File: src/rtl/ldst_sequencer.sv
// Moore control sequencer for the Mini SRC load/store class (ld, ldi, st).
// Define LDST_SEQ_TIMEOUT_EN to abort memory waits after MEM_TIMEOUT cycles.
module ldst_sequencer #(
  parameter int                  OPCODE_W    = 5,
  parameter logic [OPCODE_W-1:0] OP_LD       = 5'b00000,
  parameter logic [OPCODE_W-1:0] OP_LDI      = 5'b00001,
  parameter logic [OPCODE_W-1:0] OP_ST       = 5'b00010,
  parameter int                  MEM_TIMEOUT = 15,
  parameter int                  STEP_W      = 4
) (
  input  logic                Clock,
  input  logic                clear,
  input  logic                start,
  input  logic [OPCODE_W-1:0] opcode,
  input  logic                mem_ready,
  output logic                PCout,
  output logic                PCin,
  output logic                IncPC,
  output logic                MARin,
  output logic                MDRin,
  output logic                MDRout,
  output logic                IRin,
  output logic                Yin,
  output logic                Zin,
  output logic                Zlowout,
  output logic                GRA,
  output logic                GRB,
  output logic                Rin,
  output logic                Rout,
  output logic                BAout,
  output logic                Cout,
  output logic                Read,
  output logic                Write,
  output logic                busy,
  output logic                done,
  output logic                illegal,
  output logic                mem_err,
  output logic [STEP_W-1:0]   step
);

  typedef enum logic [3:0] {
    S_IDLE = 4'd0, S_T0 = 4'd1, S_T1 = 4'd2, S_T2 = 4'd3, S_T3 = 4'd4,
    S_T4 = 4'd5, S_T5 = 4'd6, S_T6 = 4'd7, S_T7 = 4'd8, S_ERR = 4'd15
  } state_t;

  // C_BAD marks an ERR entered through an undecoded opcode; any other class in ERR is a timeout.
  typedef enum logic [2:0] {C_NONE, C_LD, C_LDI, C_ST, C_BAD} cls_t;

  state_t state, state_next;
  cls_t   cls, cls_next;
  logic   in_wait;
  logic   timeout;

  assign in_wait = (state == S_T1) || (state == S_T6 && cls == C_LD) ||
                   (state == S_T7 && cls == C_ST);

`ifdef LDST_SEQ_TIMEOUT_EN
  localparam int CNT_W = $clog2(MEM_TIMEOUT + 1);
  logic [CNT_W-1:0] wait_cnt;

  always_ff @(posedge Clock) begin
    if (!clear)                   wait_cnt <= '0;
    else if (state_next != state) wait_cnt <= '0;
    else if (in_wait && !mem_ready) wait_cnt <= wait_cnt + CNT_W'(1);
  end

  assign timeout = in_wait && (wait_cnt == CNT_W'(MEM_TIMEOUT));
`else
  assign timeout = 1'b0;
`endif

  always_ff @(posedge Clock) begin
    if (!clear) begin
      state <= S_IDLE;
      cls   <= C_NONE;
    end else begin
      state <= state_next;
      cls   <= cls_next;
    end
  end

  always_comb begin
    state_next = state;
    cls_next   = cls;
    case (state)
      S_IDLE: if (start) state_next = S_T0;
      S_T0: begin
        cls_next   = C_NONE;
        state_next = S_T1;
      end
      S_T1: begin
        if (mem_ready)    state_next = S_T2;
        else if (timeout) state_next = S_ERR;
      end
      S_T2: state_next = S_T3;
      S_T3: begin
        state_next = S_T4;
        if (opcode == OP_LD)       cls_next = C_LD;
        else if (opcode == OP_LDI) cls_next = C_LDI;
        else if (opcode == OP_ST)  cls_next = C_ST;
        else begin
          cls_next   = C_BAD;
          state_next = S_ERR;
        end
      end
      S_T4: state_next = S_T5;
      S_T5: state_next = (cls == C_LDI) ? S_IDLE : S_T6;
      S_T6: begin
        if (cls != C_LD || mem_ready) state_next = S_T7;
        else if (timeout)             state_next = S_ERR;
      end
      S_T7: begin
        if (cls != C_ST || mem_ready) state_next = S_IDLE;
        else if (timeout)             state_next = S_ERR;
      end
      S_ERR:   state_next = S_IDLE;
      default: state_next = S_IDLE;
    endcase
  end

  always_comb begin
    {PCout, PCin, IncPC, MARin, MDRin, MDRout, IRin, Yin, Zin, Zlowout} = '0;
    {GRA, GRB, Rin, Rout, BAout, Cout, Read, Write} = '0;
    {done, illegal, mem_err} = '0;
    busy = (state != S_IDLE);
    step = STEP_W'(state);
    case (state)
      S_T0: {PCout, MARin, IncPC, Zin} = '1;
      S_T1: {Zlowout, PCin, Read, MDRin} = '1;
      S_T2: {MDRout, IRin} = '1;
      S_T3: {GRB, BAout, Yin} = '1;
      S_T4: {Cout, Zin} = '1;
      S_T5: begin
        Zlowout = 1'b1;
        if (cls == C_LDI) {GRA, Rin, done} = '1;
        else              MARin = 1'b1;
      end
      S_T6: begin
        MDRin = 1'b1;
        if (cls == C_ST) {GRA, Rout} = '1;
        else             Read = 1'b1;
      end
      S_T7: begin
        {MDRout, done} = '1;
        if (cls == C_ST) Write = 1'b1;
        else             {GRA, Rin} = '1;
      end
      S_ERR: begin
        illegal = (cls == C_BAD);
`ifdef LDST_SEQ_TIMEOUT_EN
        mem_err = (cls != C_BAD);
`endif
      end
      default: ;
    endcase
  end

endmodule

File: config.mk
export PLATFORM = ihp-sg13g2
export DESIGN_NAME = ldst_sequencer
export DESIGN_NICKNAME = d
export VERILOG_FILES = /design/src/rtl/ldst_sequencer.sv
export SDC_FILE = /design/constraint.sdc
export NUM_CORES = 1
export LEC_CHECK = 0
export ABC_CLOCK_PERIOD_IN_PS = 1300
export BUFFER_PORTS_ARGS = -buffer_cell sg13g2_buf_1
export CORE_AREA = 18 18 81 84
export CTS_BUF_LIST = sg13g2_buf_16
export CTS_CLUSTER_DIAMETER = 120
export CTS_CLUSTER_SIZE = 4
export DETAILED_ROUTE_END_ITERATION = 8
export DIE_AREA = 0 0 99 102
export GPL_ROUTABILITY_DRIVEN = 0
export HOLD_SLACK_MARGIN = 0.1
export PLACE_DENSITY = 0.56
export SLEW_MARGIN = 10
export SYNTH_ARGS = -nofsm -noshare
export SYNTH_HDL_FRONTEND = slang
export SYNTH_SLANG_ARGS = --single-unit
export TNS_END_PERCENT = 20
File: constraint.sdc
create_clock -name Clock -period 1.3 [get_ports Clock]
set_input_delay 0.26 -clock Clock [delete_from_list [all_inputs] [get_ports Clock]]
set_output_delay 0.26 -clock Clock [all_outputs]
set_load 0.03 [all_outputs]
File: ihp-sg13g2_excerpts/config.mk
# Excerpt of ihp-sg13g2/config.mk
# The design's config.mk overrides what is set with ?=.
export DONT_USE_CELLS += \
sg13g2_lgcp_1 \
sg13g2_sighold \
sg13g2_slgcp_1 \
sg13g2_dfrbp_2
export MIN_ROUTING_LAYER    ?= Metal2
export MAX_ROUTING_LAYER    ?= Metal5
File: ihp-sg13g2_excerpts/tech.lef
# Excerpt of ihp-sg13g2/lef/sg13g2_tech.lef
LAYER Metal1
  TYPE ROUTING ;
  DIRECTION HORIZONTAL ;
  PITCH 0.42 ;
  WIDTH 0.16 ;
END Metal1
LAYER Metal2
  TYPE ROUTING ;
  DIRECTION VERTICAL ;
  PITCH 0.48 ;
  WIDTH 0.20 ;
END Metal2
LAYER Metal3
  TYPE ROUTING ;
  DIRECTION HORIZONTAL ;
  PITCH 0.42 ;
  WIDTH 0.20 ;
END Metal3
LAYER Metal4
  TYPE ROUTING ;
  DIRECTION VERTICAL ;
  PITCH 0.48 ;
  WIDTH 0.20 ;
END Metal4
LAYER Metal5
  TYPE ROUTING ;
  DIRECTION HORIZONTAL ;
  PITCH 0.42 ;
  WIDTH 0.20 ;
END Metal5
# Excerpt of ihp-sg13g2/lef/sg13g2_stdcell.lef
SITE CoreSite
  CLASS CORE ;
  SIZE 0.48 BY 3.78 ;
END CoreSite
File: ihp-sg13g2_excerpts/setRC.tcl
# Excerpt of ihp-sg13g2/setRC.tcl
# Resistance in kohm and capacitance in pF, per um of wire. Final timing uses extracted values instead.
set_layer_rc -layer Metal2 -resistance 2.53519E-03 -capacitance 1.69121E-04
set_layer_rc -layer Metal3 -resistance 1.54329E-03 -capacitance 1.82832E-04
set_layer_rc -layer Metal4 -resistance 6.31424E-04 -capacitance 1.66454E-04
set_layer_rc -layer Metal5 -resistance 6.84051E-04 -capacitance 8.57431E-05
set_wire_rc -signal -resistance 2.07259E-03 -capacitance 1.73072E-04
set_wire_rc -clock -resistance 2.48603E-03 -capacitance 1.44812E-04
File: ihp-sg13g2_excerpts/cells.lib
/* Parts of the Liberty data used for synthesis and timing (excerpt, values as in the source). It
   holds, for a selection of cell families, the type with the most total area after synthesis of run
   1. It also covers part of the worst setup path after layout of run 1. Some of that path's arcs
   have their delay table, in full. Of an arc's conditions, only those that set its delay on the
   path are kept. Further tables are examples, with their first few index points only. Everything
   else is left out. */
/* ihp-sg13g2/lib/sg13g2_stdcell_typ_1p20V_25C.lib */
library (sg13g2_stdcell_typ_1p20V_25C) {
  delay_model : table_lookup;
  capacitive_load_unit (1,pf);
  leakage_power_unit : "1pW";
  time_unit : "1ns";
  voltage_unit : "1V";
  input_threshold_pct_fall : 50;
  input_threshold_pct_rise : 50;
  nom_temperature : 25;
  nom_voltage : 1.2;
  output_threshold_pct_fall : 50;
  output_threshold_pct_rise : 50;
  slew_lower_threshold_pct_fall : 20;
  slew_lower_threshold_pct_rise : 20;
  slew_upper_threshold_pct_fall : 80;
  slew_upper_threshold_pct_rise : 80;
  operating_conditions (sg13g2_stdcell_typ_1p20V_25C) {
    process : 1;
    temperature : 25;
    voltage : 1.2;
  }
  power_lut_template (POWER_7x7ds1) {
    variable_1 : input_transition_time;
    variable_2 : total_output_net_capacitance;
  }
  lu_table_template (TIMING_DELAY_7x7ds1) {
    variable_1 : input_net_transition;
    variable_2 : total_output_net_capacitance;
  }
  power_lut_template (passive_POWER_7x1ds1) {
    variable_1 : input_transition_time;
  }
  cell (sg13g2_a21o_1) {
    area : 12.7008;
    cell_leakage_power : 158.296;
    pin (X) {
      direction : "output";
      function : "((A1*A2)+B1)";
      max_capacitance : 0.3;
      timing () {
        related_pin : "B1";
        timing_sense : positive_unate;
        timing_type : combinational;
        when : "(A1 * !A2)";
        cell_rise (TIMING_DELAY_7x7ds1) {
          index_1 ("0.0186, 0.0966, 0.174, 0.3294, 0.6408, 1.263, 2.5074");
          index_2 ("0.001, 0.0234, 0.039, 0.0648, 0.108, 0.18, 0.3");
          values ( \
            "0.0528939, 0.119182, 0.162454, 0.234033, 0.353477, 0.552233, 0.883901", \
            "0.0869486, 0.154797, 0.198204, 0.269648, 0.389098, 0.588219, 0.919637", \
            "0.1082, 0.178382, 0.221807, 0.293328, 0.412742, 0.611809, 0.94361", \
            "0.137853, 0.21279, 0.256154, 0.327663, 0.447181, 0.64617, 0.977618", \
            "0.178423, 0.263195, 0.306937, 0.377996, 0.497731, 0.696729, 1.02797", \
            "0.22932, 0.331993, 0.376173, 0.446838, 0.56613, 0.765371, 1.09687", \
            "0.294517, 0.42102, 0.470715, 0.5439, 0.663556, 0.86313, 1.19448" \
          );
        }
      }
    }
    pin (A1) {
      direction : "input";
      capacitance : 0.00271758;
    }
    pin (A2) {
      direction : "input";
      capacitance : 0.00280734;
    }
    pin (B1) {
      direction : "input";
      capacitance : 0.00263163;
    }
  }
  cell (sg13g2_buf_8) {
    area : 23.5872;
    cell_leakage_power : 692.69;
    pin (X) {
      direction : "output";
      function : "A";
      max_capacitance : 2.4;
    }
    pin (A) {
      direction : "input";
      capacitance : 0.00856578;
    }
  }
  cell (sg13g2_dfrbpq_1) {
    area : 48.9888;
    cell_leakage_power : 510.516;
    pin (Q) {
      direction : "output";
      function : "IQ";
      max_capacitance : 0.3;
    }
    pin (CLK) {
      direction : "input";
      capacitance : 0.00276968;
      internal_power () {
        rise_power (passive_POWER_7x1ds1) {
          index_1 ("0.0186, 0.0966, 0.174");
          values ( \
            "0.0110468, 0.0106605, 0.0106869" \
          );
        }
      }
    }
    pin (D) {
      direction : "input";
      capacitance : 0.00141962;
    }
    pin (RESET_B) {
      direction : "input";
      capacitance : 0.00508666;
    }
    ff (IQ,IQN) {
      clear : "RESET_B'";
      clocked_on : "CLK";
      next_state : "D";
    }
  }
  cell (sg13g2_nand2_1) {
    area : 7.2576;
    cell_leakage_power : 81.2456;
    pin (Y) {
      direction : "output";
      function : "!(A*B)";
      max_capacitance : 0.3;
      internal_power () {
        related_pin : "B";
        rise_power (POWER_7x7ds1) {
          index_1 ("0.0186, 0.0966");
          index_2 ("0.001, 0.0234, 0.039");
          values ( \
            "0.00191815, 0.00206323, 0.00203896", \
            "0.00176814, 0.00192937, 0.00193448" \
          );
        }
      }
    }
    pin (A) {
      direction : "input";
      capacitance : 0.00288593;
    }
    pin (B) {
      direction : "input";
      capacitance : 0.00297812;
    }
  }
  cell (sg13g2_nand2b_1) {
    area : 9.072;
    pin (Y) {
      direction : "output";
      function : "!(!A_N*B)";
      max_capacitance : 0.3;
      timing () {
        related_pin : "A_N";
        timing_sense : positive_unate;
        timing_type : combinational;
        cell_fall (TIMING_DELAY_7x7ds1) {
          index_1 ("0.0186, 0.0966, 0.174, 0.3294, 0.6408, 1.263, 2.5074");
          index_2 ("0.001, 0.0234, 0.039, 0.0648, 0.108, 0.18, 0.3");
          values ( \
            "0.0626503, 0.158686, 0.222765, 0.32854, 0.505194, 0.799829, 1.29049", \
            "0.0948581, 0.191487, 0.25572, 0.361616, 0.538731, 0.83314, 1.32399", \
            "0.11484, 0.211766, 0.276001, 0.381948, 0.558875, 0.853438, 1.34449", \
            "0.142651, 0.240671, 0.305152, 0.411212, 0.588038, 0.882696, 1.37386", \
            "0.179495, 0.280579, 0.34457, 0.450354, 0.627321, 0.922105, 1.41301", \
            "0.224471, 0.333789, 0.397423, 0.502937, 0.67897, 0.973889, 1.46451", \
            "0.27708, 0.403655, 0.467955, 0.573956, 0.750569, 1.04411, 1.53455" \
          );
        }
      }
    }
    pin (A_N) {
      direction : "input";
      capacitance : 0.00224218;
    }
    pin (B) {
      direction : "input";
      capacitance : 0.00302537;
    }
  }
  cell (sg13g2_nor3_2) {
    area : 16.3296;
    pin (Y) {
      direction : "output";
      function : "!(A+B+C)";
      max_capacitance : 0.6;
      timing () {
        related_pin : "C";
        timing_sense : negative_unate;
        timing_type : combinational;
        cell_rise (TIMING_DELAY_7x7ds1) {
          index_1 ("0.0186, 0.0966, 0.174, 0.3294, 0.6408, 1.263, 2.5074");
          index_2 ("0.001, 0.0468, 0.078, 0.1296, 0.216, 0.36, 0.6");
          values ( \
            "0.0462979, 0.253526, 0.390759, 0.617562, 0.997037, 1.62928, 2.68308", \
            "0.0695274, 0.282839, 0.420789, 0.648393, 1.02916, 1.66096, 2.71514", \
            "0.0837911, 0.313448, 0.451341, 0.678827, 1.05892, 1.69223, 2.74592", \
            "0.103388, 0.372808, 0.514885, 0.74282, 1.1224, 1.75539, 2.80949", \
            "0.131708, 0.469908, 0.631673, 0.872589, 1.25616, 1.88833, 2.94145", \
            "0.171893, 0.606864, 0.806901, 1.08925, 1.50625, 2.1514, 3.20189", \
            "0.229713, 0.794729, 1.05377, 1.40776, 1.91268, 2.63493, 3.73142" \
          );
        }
      }
    }
    pin (A) {
      direction : "input";
      capacitance : 0.00575969;
    }
    pin (B) {
      direction : "input";
      capacitance : 0.0057518;
    }
    pin (C) {
      direction : "input";
      capacitance : 0.00557185;
    }
  }
}
* Word level (Yosys, flattened, before mapping)
Cells that the tools add are included.
Storage, ports and cells: logic and storage cells 67, flip-flop bits (word level) 7, output and inout port bits 26, input port bits 9
Cells by class: mux-type cells 34, reduce and logical (&&, ||, !) cells 11, equality and inequality tests 20
Operator list (count):
- one-hot mux 4 bit (9 select lines) | 1
- 2-to-1 mux 4 bit | 7
- equality test 4 x 3 -> 1 bit (second input constant) | 4
- 2-to-1 mux 1 bit | 16
- 2-to-1 mux 3 bit | 4
- equality test 4 x 2 -> 1 bit (second input constant) | 2
- equality test 4 bit (second input constant) | 2
- one-hot mux 1 bit (2 select lines) | 4
- OR reduction 2 bit | 4
- equality test 3 x 2 -> 1 bit (second input constant) | 2
- one-hot mux 3 bit (2 select lines) | 1
- equality test 5 x 1 -> 1 bit (second input constant) | 1
- equality test 5 x 2 -> 1 bit (second input constant) | 1
- zero test 5 bit | 1
- equality test 4 x 1 -> 1 bit (second input constant) | 1
- zero test 4 bit | 1
- inequality test 2 x 1 -> 1 bit (second input constant) | 2
- inequality test 2 bit (second input constant) | 2
- AND reduction 4 bit | 1
- nonzero test 4 bit | 1
- equality test 3 bit (second input constant) | 1
- inequality test 3 x 1 -> 1 bit (second input constant) | 1
- inequality test 3 x 2 -> 1 bit (second input constant) | 1
- one-hot mux 1 bit (3 select lines) | 1
- 2 further kinds | 3

* Logic depth before layout (Yosys ltp)
Gate-level depths: netlist of run 1.
depth after elaboration 5, mapped depth 6

* Worst setup path after synthesis of run 1
OpenSTA, ideal clock, no wires.
path type register to output, start reg state[2], in the netlist step[2], end out GRA, path buffers 1, slack -216 ps, arrival 1256 ps, cell stages (with the launch flop) 7, path through dfrbpq_1 -> buf_4 -> nor2b_2 -> nand4_1 -> a21o_1 -> nor2_1 -> or2_1
Between the ends: word-level cells in the longest chain between the ends 2
Ends and longest elaborated chain:
- from (decl) | line 49 | state_t state, state_next;
- from (signal assigned) | line 77 | state <= state_next;
- equality test 4 bit or equality test 4 x 3 -> 1 bit (tied branches) | line 127 | case (state)
- one-hot mux 1 bit (3 select lines) * | line 127
- to (decl) | line 26 | output logic GRA,
Every way passes the cells marked *; elsewhere a longest branch is shown, timed or not.

* Worst setup path in the final report of run 1
start reg state[1], in the netlist step[1], end out MARin
Between the ends: word-level cells in the longest chain between the ends 2
Ends and longest elaborated chain:
- equality test 4 x 3 -> 1 bit or equality test 4 x 1 -> 1 bit (tied branches) | line 127
- one-hot mux 1 bit (2 select lines) * | line 127
- to (decl) | line 19 | output logic MARin,
Marked as above.

* Cells and area after synthesis of run 1, for the excerpt's cell types
Cells by type:
- dfrbpq_1 | count 7, area of all instances 342.9 µm²
- nand2_1 | count 12, area of all instances 87.1 µm²
- a21o_1 | count 4, area of all instances 50.8 µm²
- buf_8 | count 2, area of all instances 47.2 µm²
- nand2b_1 | count 5, area of all instances 45.4 µm²
- nor3_2 | count 1, area of all instances 16.3 µm²
- other types (28) | count 68, area of all instances 698.4 µm²
- total | count 99, area of all instances 1288.1 µm²

* Slew, load and delay along the final worst setup path of run 1
Loads are pin plus wire capacitance. Wire resistance can move a delay away from a plain table lookup.
Launch: path type register to output, clock arrival at the launching flip-flop 0.1170 ns
Arc by arc:
- dfrbpq_2 | timing arc CLK -> Q, edges rise -> fall, wire delay to the input 0.0000 ns, input slew 0.0187 ns, output load 0.0322 pF, cell delay 0.2088 ns
- buf_4 | timing arc A -> X, edges fall -> fall, wire delay to the input 0.0009 ns, input slew 0.0621 ns, output load 0.0369 pF, cell delay 0.1082 ns
- nand2b_1 | timing arc A_N -> Y, edges fall -> fall, wire delay to the input 0.0002 ns, input slew 0.0425 ns, output load 0.0230 pF, cell delay 0.1670 ns
- nor3_2 | timing arc C -> Y, edges fall -> rise, wire delay to the input 0.0001 ns, input slew 0.1441 ns, output load 0.0120 pF, cell delay 0.1317 ns
- a21o_1 | timing arc B1 -> X, edges rise -> rise, wire delay to the input 0.0001 ns, input slew 0.1223 ns, output load 0.0052 pF, cell delay 0.1070 ns
- buf_1 | timing arc A -> X, edges rise -> rise, wire delay to the input 0.0000 ns, input slew 0.0369 ns, output load 0.0343 pF, cell delay 0.1534 ns
End of the path: arrival 0.9951 ns, data required time 1.0400 ns, slack 0.0449 ns

==> metrics, run 1 <==
Post-Syn Instances=99; Multi-input gate area=809.2 sq um; final antenna diode count=0; MaxCap Viol Count=0; First-pass DRT Iterations=4; uppermost layer routed=Metal4; via count=775; slew margin rel.=93.75%; Area contributors post-synth=dfrbpq_1 27%, nand2_1 6.8%, a21o_1 3.9%, buf_8 3.7%, nand2b_1 3.5%; max-fanout violation count=0; Yosys reg bits=7; area delta synth->final=36.62%; post-synth top area cell=dfrbpq_1; I/O Buffers=33; Tot GR Track Use=4.547%; final cell count without fillers=146; Residual DRC=0; Clock Skews=0.0003748 ns; grt ovf=0; synth unique cells=34; Routed WL=3.249 mm; dpl cells=137; Metal3 Routed Length=1.383 mm; largest net degree at the start of global routing=9; row count=17; CTS Sinks=7; Hold Path Class=in -> reg; CTS tree=built; r2r worst-path depth=7; post-synthesis instance area=1288 sq um; reg2reg end=step[0]$_SDFFE_PN0P_; DRT antenna net count=0; critical path class=reg -> out; Syn Area/Cell=13.01 sq um; via-per-instance ratio=5.308; Die Wd=99 um; PD cells=1040 nW/um^2; CP Launch Type=flip-flop; H-tree depth=1; Final Setup Violations=0; Worst Min Path Start=clear; Worst VDD drop=6.081 mV; storage element area=352.0 sq um; Max Buffers Root-to-Sink=2; total CTS buffers=3; reg-to-reg startpoint=step[1]$_SDFFE_PN0P_; status=complete, no violations; Tap Count=0; final hold vios=0; Critical Path Fanout Max=8; global-route wire length before repair=5.148 mm; max-slew violations=0; worst setup path end=MARin; cts hold-fix bufs=0; CTS clk-pin slew, worst paths=0.02 ns; critical path endpoint category=output pin; fillcell total=264; I/O pin cnt=35; Metal4 Routed Length=45 um; drt wl/cell=22.25 um; initial antenna violation count=0; fin crit share=96.54%; Metal2 WL=1.820 mm; Worst-Skew Late Latency=0.12 ns; WP data arrival=1.00 ns; synth cell count leaders=12 x nand2_1, 8 x inv_1, 7 x dfrbpq_1, 6 x nor2_1, 5 x nand2b_1; Final nets=156; DP HPWL=2.701 mm; vias in the first global route=841; Design Power=0.001830 W; Clk Tree Root Cell=buf_16; core box area=4010 sq um; worst slew pin tran=0.1567 ns; flop-to-flop setup slack=0.14 ns; Setup crit start=step[1]$_SDFFE_PN0P_; share of the synthesized area in the top cell type=26.62%; initial core utilization=32.13%; Lkg Pwr=146.4 nW; RSZ-0062 raised after global routing=yes; Min Clock Period, post-route=1.255 ns; share of post-route cells with drive strength above 1=23.97%; Top FF cell, synth=dfrbpq_1; most frequent cell after synthesis=nand2_1; Max Fclk=796.8 MHz; Vert. Die Dim=102 um; die area=10100 sq um; Yosys warnings=1; DRT iter0 DRCs=84; CP required=1.04 ns; sequential area share after synthesis=26.62%
-- how the worst min path moves through the flow --
stage                      endpoint  slack (ns)  depth (start not counted)
2_1_floorplan   cls[2]$_SDFFE_PN0P_        0.30                          2
6_report       step[1]$_SDFFE_PN0P_        0.32                          2
3_5_place_dp    cls[2]$_SDFFE_PN0P_        0.33                          2
3_3_place_gp    cls[2]$_SDFFE_PN0P_        0.33                          2
5_1_grt        step[1]$_SDFFE_PN0P_        0.35                          2
4_1_cts        step[1]$_SDFFE_PN0P_        0.32                          2
-- power breakdown --
part / switching [W] / internal (W)
clock: 0.0000828 / 0.000337
combinational: 0.000631 / 0.000345
sequential: 0.0000547 / 0.000379
-- cells in the final DEF (no fill, tap or decap), drive strengths merged, types with 4 or more instances in the layout --
master,synthesis,final
inv,8,9
buf,8,48
tiehi,1,7
and2,4,4
dfrbpq,7,7
nor3,5,5
nor2,9,9
a21oi,4,4
nand2b,6,6
nand2,13,13
a21o,4,4
nor2b,4,4
-- layout make-up --
type	instances	share of cell area, %
Clock buffer	3	7.732
Clock inverter	1	0.3093
Inverter	8	2.680
Multi-Input combinational cell	74	45.98
Sequential cell	7	20.00
Tie cell	8	3.299
Timing Repair Buffer	45	20.00
-- through the flow --
step,TNS (ns),cell area (sq um),setup slack [ns],util [%],hold slack (ns)
detailed placement,0,1539,0.08089,38.37,0.3281
global route,-0.02751,1760,-0.02751,43.89,0.3463
finish,0,1760,0.04493,43.89,0.3235
global placement,0,1539,0.07091,38.37,0.3252
floorplan,-0.1033,1348,-0.08734,-,0.3029
CTS,0,1707,0.007724,42.58,0.3229
-- layer usage --
metal   vias to the layer above  GRT usage, %
Metal5                        -             0
Metal4                        0             0
Metal3                       12         7.135
Metal2                      335         11.47
Metal1                      428             -
-- critical path, cell delays in order (launching register included) --
cell and delay, ns:
dfrbpq_2 0.21, buf_4 0.11, nand2b_1 0.17, nor3_2 0.13
a21o_1 0.11, buf_1 0.15
-- registers in the layout, summed over array words and instances, names as in the netlist --
| signal | count |
|---|---|
| step | 4 |
| cls | 3 |
-- logic make-up after synthesis --
logic type             after synthesis  share of synthesized area [%]
buffers and inverters               16                          11.55
XOR/XNOR                             2                          2.254
multiplexers                         1                          1.409
AND/OR/NAND/NOR                     55                          43.38
AO/OA/AOI/OAI                       16                          13.65
flip-flops                           7                          26.62
other                                2                          1.127
-- timing repair --
| action | 4_1_cts | 5_1_grt |
|---|---|---|
| pin swaps | 0 | 3 |
| setup buffers | 2 | 3 |
| endpoints found under the setup margin | 2 | 7 |
| resized for setup | 4 | 10 |
Power figures use the tool's default switching activity.
==> run 2, diff against run 1 <==
--- a/config.mk
+++ b/config.mk
@@ -16,5 +16,4 @@
 export GPL_ROUTABILITY_DRIVEN = 0
 export HOLD_SLACK_MARGIN = 0.1
-export PLACE_DENSITY = 0.56
 export SLEW_MARGIN = 10
 export SYNTH_ARGS = -nofsm -noshare
==> constraint.sdc (replaced) <==
create_clock -name Clock -period 1.3 [get_ports Clock]
set_input_delay 0.26 -clock Clock [delete_from_list [all_inputs] [get_ports Clock]]
set_output_delay 0.26 -clock Clock [all_outputs]
set_load 0.1 [all_outputs]
==> run 2 against run 1 <==
Net effect: highest routed layer unchanged; flip-flop and latch count is the same; critical path type unchanged; combinational power grew 100%; register-to-register slack lost 0.04 ns; total power grew 56%; worst hold slack lost 0.0020 ns.
==> metrics, run 2 (synthesis gave the netlist of run 1 again) <==
share of post-route cells with drive strength above 1=38.78% (+15 points); Final Util=52.31% (+8.4 points); cts hold-fix bufs=0 (unchanged); I/O Buffers=33 (unchanged); Hold Path Class=in -> reg; Residual DRC=0 (unchanged); RSZ-0062 raised after global routing=yes; Worst-Skew Late Latency=0.12 ns (about the same); Max Buffers Root-to-Sink=2 (unchanged); Place WS=0.06337 ns (-0.01752 ns); global-route wire length before repair=5.436 mm (+5.6%); worst slew pin tran=0.4213 ns (+0.2647 ns); reg-to-reg startpoint=cls[1]$_SDFFE_PN0P_; WP data arrival=0.97 ns (-0.03 ns); Die Wd=99 um (unchanged); status=complete, no violations; design area=2097 sq um (+19%); drt wl/cell=23.83 um (+7.1%); First-pass DRT Iterations=4 (unchanged); Critical Path Fanout Max=7 (-1); Clk Tree Root Cell=buf_16; MaxCap Viol Count=0 (unchanged); DP HPWL=2.826 mm (+4.6%); via-per-instance ratio=5.605 (+5.6%); Flop pwr share=15.8% (-7.9 points); Worst Min Path Start=clear; row count=17 (unchanged); Clock Skews=0.0002737 ns (-0.0001011 ns); DRT iter0 DRCs=57 (-32%); vias in the first global route=812 (-3.4%); die area=10100 sq um (unchanged); sw frac=51.65% (+9.6 points); slew margin rel.=83.20% (-11 points); Final WS setup=0.06751 ns (+0.02258 ns); Multi-input gate area=821.9 sq um (+1.6%); max-fanout violation count=0 (unchanged); Worst VDD drop=6.817 mV (+12%); fin crit share=94.81% (-1.7 points); final hold vios=0 (unchanged); Final Setup Violations=0 (unchanged); placed cell area=1894 sq um (+23%); fillcell total=228 (-14%); Tap Count=0 (unchanged); Max Fclk=811.4 MHz (+1.8%); CTS Sinks=7 (unchanged); Routed WL=3.503 mm (+7.8%); CP Launch Type=flip-flop; I/O pin cnt=35 (unchanged); Clk pwr share=14.6% (-8.4 points); P_sw=0.001471 W (+91%); final antenna diode count=0 (unchanged); storage element area=352.0 sq um (unchanged); CTS tree=built; Tot GR Track Use=4.985% (+0.44 points); critical path class=reg -> out; core box area=4010 sq um (unchanged); commonest non-fill, non-tap cell in the layout=buf_8; CTS clk-pin slew, worst paths=0.02 ns (about the same); Lkg Pwr=143.0 nW (-2.4%); area delta synth->final=62.82%; critical path endpoint category=output pin; H-tree depth=1 (unchanged); Final nets=157 (+0.64%); Internal Power=0.001377 W (+30%); max-slew violations=0 (unchanged); largest net degree at the start of global routing=9 (unchanged); Setup crit start=step[1]$_SDFFE_PN0P_; grt ovf=0 (unchanged); most frequent cells in the layout=20 x buf_8, 19 x buf_1, 12 x nand2_1, 8 x inv_1, 7 x tiehi; initial antenna violation count=0 (unchanged); total CTS buffers=3 (unchanged); Vert. Die Dim=102 um (unchanged); initial core utilization=32.13% (unchanged); logic gate share of total power=69.6% (+16 points); TNS Setup=0 ns (unchanged); PD cells=1358 nW/um^2 (+31%); max FFs per register=4 (unchanged); DRT antenna net count=0 (unchanged); via count=824 (+6.3%); Min Clock Period, post-route=1.232 ns (-0.02258 ns); CP required=1.04 ns (about the same)
-- run 2: what timing repair did --
item	4_1_cts	5_1_grt
setup endpoints to repair	1	5
pin swaps	0	2
cloned	0	0
setup buffers	3	4
resized for setup	3	2
-- run 2: final timing paths --
check / slack, ns / endpoint / depth (start not counted)
max: 0.07 / GRA / 7
min: 0.32 / step[1]$_SDFFE_PN0P_ / 2
max reg2reg: 0.10 / step[0]$_SDFFE_PN0P_ / 6
min reg2reg: 0.34 / cls[2]$_SDFFE_PN0P_ / 2
-- run 2: final cells by class --
class                           instances  share of cell area, %
Timing Repair Buffer                   46                  32.35
Sequential cell                         7                  16.78
Tie cell                                8                  2.768
Inverter                                8                  2.163
Clock buffer                            3                  6.488
Multi-Input combinational cell         74                  39.19
Clock inverter                          1                 0.2595
-- run 2: routing by layer --
layer   wire, um  vias to the layer above  part of all wire (%)  track usage (%)
Metal1         -                      427                     -                -
Metal2      1991                      367                    57            14.06
Metal3      1306                       30                    37            6.355
Metal4       205                        0                   5.9           0.3761
Metal5         0                        -                     0                0
-- run 2: critical path, stage by stage (launching register included) --
cell and delay (ns):
dfrbpq_2 0.23, buf_1 0.13, inv_2 0.06, nand2_1 0.04, a21o_1 0.12, nor2_2 0.04
or2_2 0.13, buf_8 0.11
-- run 2: through the flow --
stage	hold WS (ns)	instances	total power, W
after floorplan	0.3029	105	0.001895
after global routing	0.3277	147	0.002963
final	0.3215	147	0.002848
after detailed placement	0.3432	136	0.002389
after global placement	0.3270	136	0.002373
after CTS	0.3166	143	0.002832
-- run 2: power groups by stage --
stage,clock [W],sequential [W],combinational (W)
global placement,0,0.000446,0.00193
finish,0.000417,0.000449,0.00198
detailed placement,0,0.000448,0.00194
CTS,0.000422,0.000448,0.00196
floorplan,0,0.000572,0.00132
global route,0.000433,0.000460,0.00207
==> run 3, diff against run 2 <==
ABC_CLOCK_PERIOD_IN_PS = 1200   (was 1300)
clock period = 1.2 ns   (was 1.3 ns; I/O delays follow)
==> run 3 against run 2 <==
Net effect: the flow now finishes with violations (setup timing); worst setup slack worse by 0.15 ns; cell count grew 17%; worst hold slack about the same; clock power increased by 10%; die area unchanged; flip-flop and latch count unchanged; core utilization increased by 6.5 points; largest cell class is now non-clock buffers.
==> metrics, run 3 (synthesis gave the netlist of run 1 again) <==
most frequent cells in the layout=36 x buf_1, 24 x buf_8, 12 x nand2_1, 11 x buf_2; Flop pwr share=14.5% (-1.3 points); grt ovf=0 (unchanged); Critical Path Fanout Max=5 (-2); placed cell area=1956 sq um (+3.3%); slew margin rel.=91.34% (+8.1 points); CP Launch Type=flip-flop; sw frac=50.25% (-1.4 points); Vert. Die Dim=102 um (unchanged); I/O pin cnt=35 (unchanged); Worst VDD drop=12.75 mV (+87%); area delta synth->final=83.10%; worst slew pin tran=0.2171 ns (-0.2042 ns); Worst Min Path Start=clear; I/O Buffers=33 (unchanged); max FFs per register=4 (unchanged); Critical Path Max Stage Delay=0.21 ns (-0.02 ns); initial antenna violation count=0 (unchanged); Clk pwr share=13.7% (-0.9 points); Worst-Skew Late Latency=0.12 ns (about the same); row count=17 (unchanged); TNS Setup=-0.2379 ns (-0.2379 ns); fillcell total=211 (-7.5%); DP HPWL=2.821 mm (-0.19%); Internal Power=0.001670 W (+21%); CP cell instances=nor2b_2 > nand4_1 > a21o_1 > nor2_2 > or2_2 > buf_8; RSZ-0062 raised after global routing=yes; reg2reg end=step[2]$_SDFFE_PN0P_; final hold vios=0 (unchanged); Routed WL=4.333 mm (+24%); Hold Path Depth=2 (unchanged); DRT antenna net count=0 (unchanged); max-slew violations=0 (unchanged); DRT iter0 DRCs=130 (+130%); largest net degree at the start of global routing=9 (unchanged); WP data arrival=1.04 ns (+0.07 ns); Clk Tree Root Cell=buf_16; Final Util=58.82% (+6.5 points); logic gate share of total power=71.8% (+2.2 points); r2r worst-path depth=7 (+1); share of post-route cells with drive strength above 1=39.53% (+0.76 points); core box area=4010 sq um (unchanged); reg-to-reg startpoint=step[1]$_SDFFE_PN0P_; Min Clock Period, post-route=1.278 ns; commonest non-fill, non-tap cell in the layout=buf_1; critical path class=reg -> out; drt wl/cell=25.19 um (+5.7%); Die Wd=99 um (unchanged); Hold Path Class=in -> reg; Final Setup Violations=8 (+8); Place WS=0.05449 ns (-0.008880 ns); violated checks=setup timing; design area=2359 sq um (+12%); Final nets=182 (+16%); flop-to-flop setup slack=-0.01 ns (-0.11 ns); Residual DRC=0 (unchanged); status=finished, violations left; max-fanout violation count=0 (unchanged); Max Fclk=782.7 MHz; Final WS setup=-0.07765 ns (-0.1452 ns); Tot GR Track Use=5.736% (+0.75 points); CP required=0.96 ns (-0.08 ns); CTS tree=built; cts hold-fix bufs=0 (unchanged); slowest cell on the critical path=dfrbpq_2; final antenna diode count=0 (unchanged); vias in the first global route=909 (+12%); via-per-instance ratio=5.802 (+3.5%); Lkg Pwr=131.3 nW (-8.1%); Tap Count=0 (unchanged); First-pass DRT Iterations=4 (unchanged); critical path endpoint category=output pin; global-route wire length before repair=6.105 mm (+12%); total CTS buffers=3 (unchanged); CTS clk-pin slew, worst paths=0.02 ns (about the same); hold endpoint=step[1]$_SDFFE_PN0P_; initial core utilization=32.13% (unchanged); CTS Sinks=7 (unchanged); P_sw=0.001687 W (+15%); Clock Skews=0.0003546 ns (+0.00008087 ns); MaxCap Viol Count=0 (unchanged); H-tree depth=1 (unchanged); via count=998 (+21%); fin crit share=106.5%; die area=10100 sq um (unchanged); PD cells=1423 nW/um^2 (+4.8%); Max Buffers Root-to-Sink=2 (unchanged)
## run 3: cell count changes in the layout (fill, tap and decap cells not counted), sizes merged
cell	change
buf	+25
## run 3: per-stage QoR
step / total power (W) / hold WS [ns] / std cells
after global placement: 0.002652 / 0.3267 / 143
final: 0.003357 / 0.3218 / 172
after detailed placement: 0.002668 / 0.3522 / 143
after floorplan: 0.002053 / 0.3029 / 105
after CTS: 0.003217 / 0.2984 / 161
after global routing: 0.003484 / 0.3193 / 172
## run 3: cell type report
cell class | count | area (sq um) | area share [%]
Clock buffer | 3 | 136.1 | 5.769
Multi-Input combinational cell | 74 | 832.8 | 35.31
Timing Repair Buffer | 71 | 927.2 | 39.31
Clock inverter | 1 | 5.443 | 0.2308
Inverter | 8 | 47.17 | 2.000
Tie cell | 8 | 58.06 | 2.462
Sequential cell | 7 | 352.0 | 14.92
## run 3: worst max path at each step
stage                              start  cells past startpoint  slack [ns]              endpoint
finish              step[2]$_SDFFE_PN0P_                      6       -0.08                   GRA
global route        step[2]$_SDFFE_PN0P_                      6       -0.14                   GRA
CTS                 step[0]$_SDFFE_PN0P_                      4       -0.01               illegal
detailed placement  step[1]$_SDFFE_PN0P_                      6        0.05  step[0]$_SDFFE_PN0P_
global placement    step[1]$_SDFFE_PN0P_                      6        0.08  step[0]$_SDFFE_PN0P_
floorplan           step[1]$_SDFFE_PN0P_                      5       -0.68                  Read
## run 3: critical path: cells and delay by family (launching register included)
family / cells / cell delay [ns]
and+or+nand+nor: 4 / 0.43
DFF: 1 / 0.21
AOI/OAI and AO/OA: 1 / 0.17
buffers and inverters: 1 / 0.10
## run 3: what timing repair did
item                       4_1_cts  5_1_grt
resized for setup                7       11
setup buffers                   14       11
pin swaps                        5        9
setup endpoints to repair        5       17
## run 3: power groups by stage
stage               combinational (W)  clock [W]  sequential (W)
global placement              0.00217          0        0.000486
CTS                           0.00227   0.000464        0.000481
detailed placement            0.00218          0        0.000489
finish                        0.00241   0.000460        0.000488
floorplan                     0.00143          0        0.000620
global route                  0.00250   0.000482        0.000498
## run 3: per-layer routing
metal,vias to the layer above,track usage (%),wire [um]
Metal5,-,0,0
Metal4,0,0.1410,322
Metal3,56,7.172,1605
Metal2,466,16.64,2406
Metal1,476,-,-
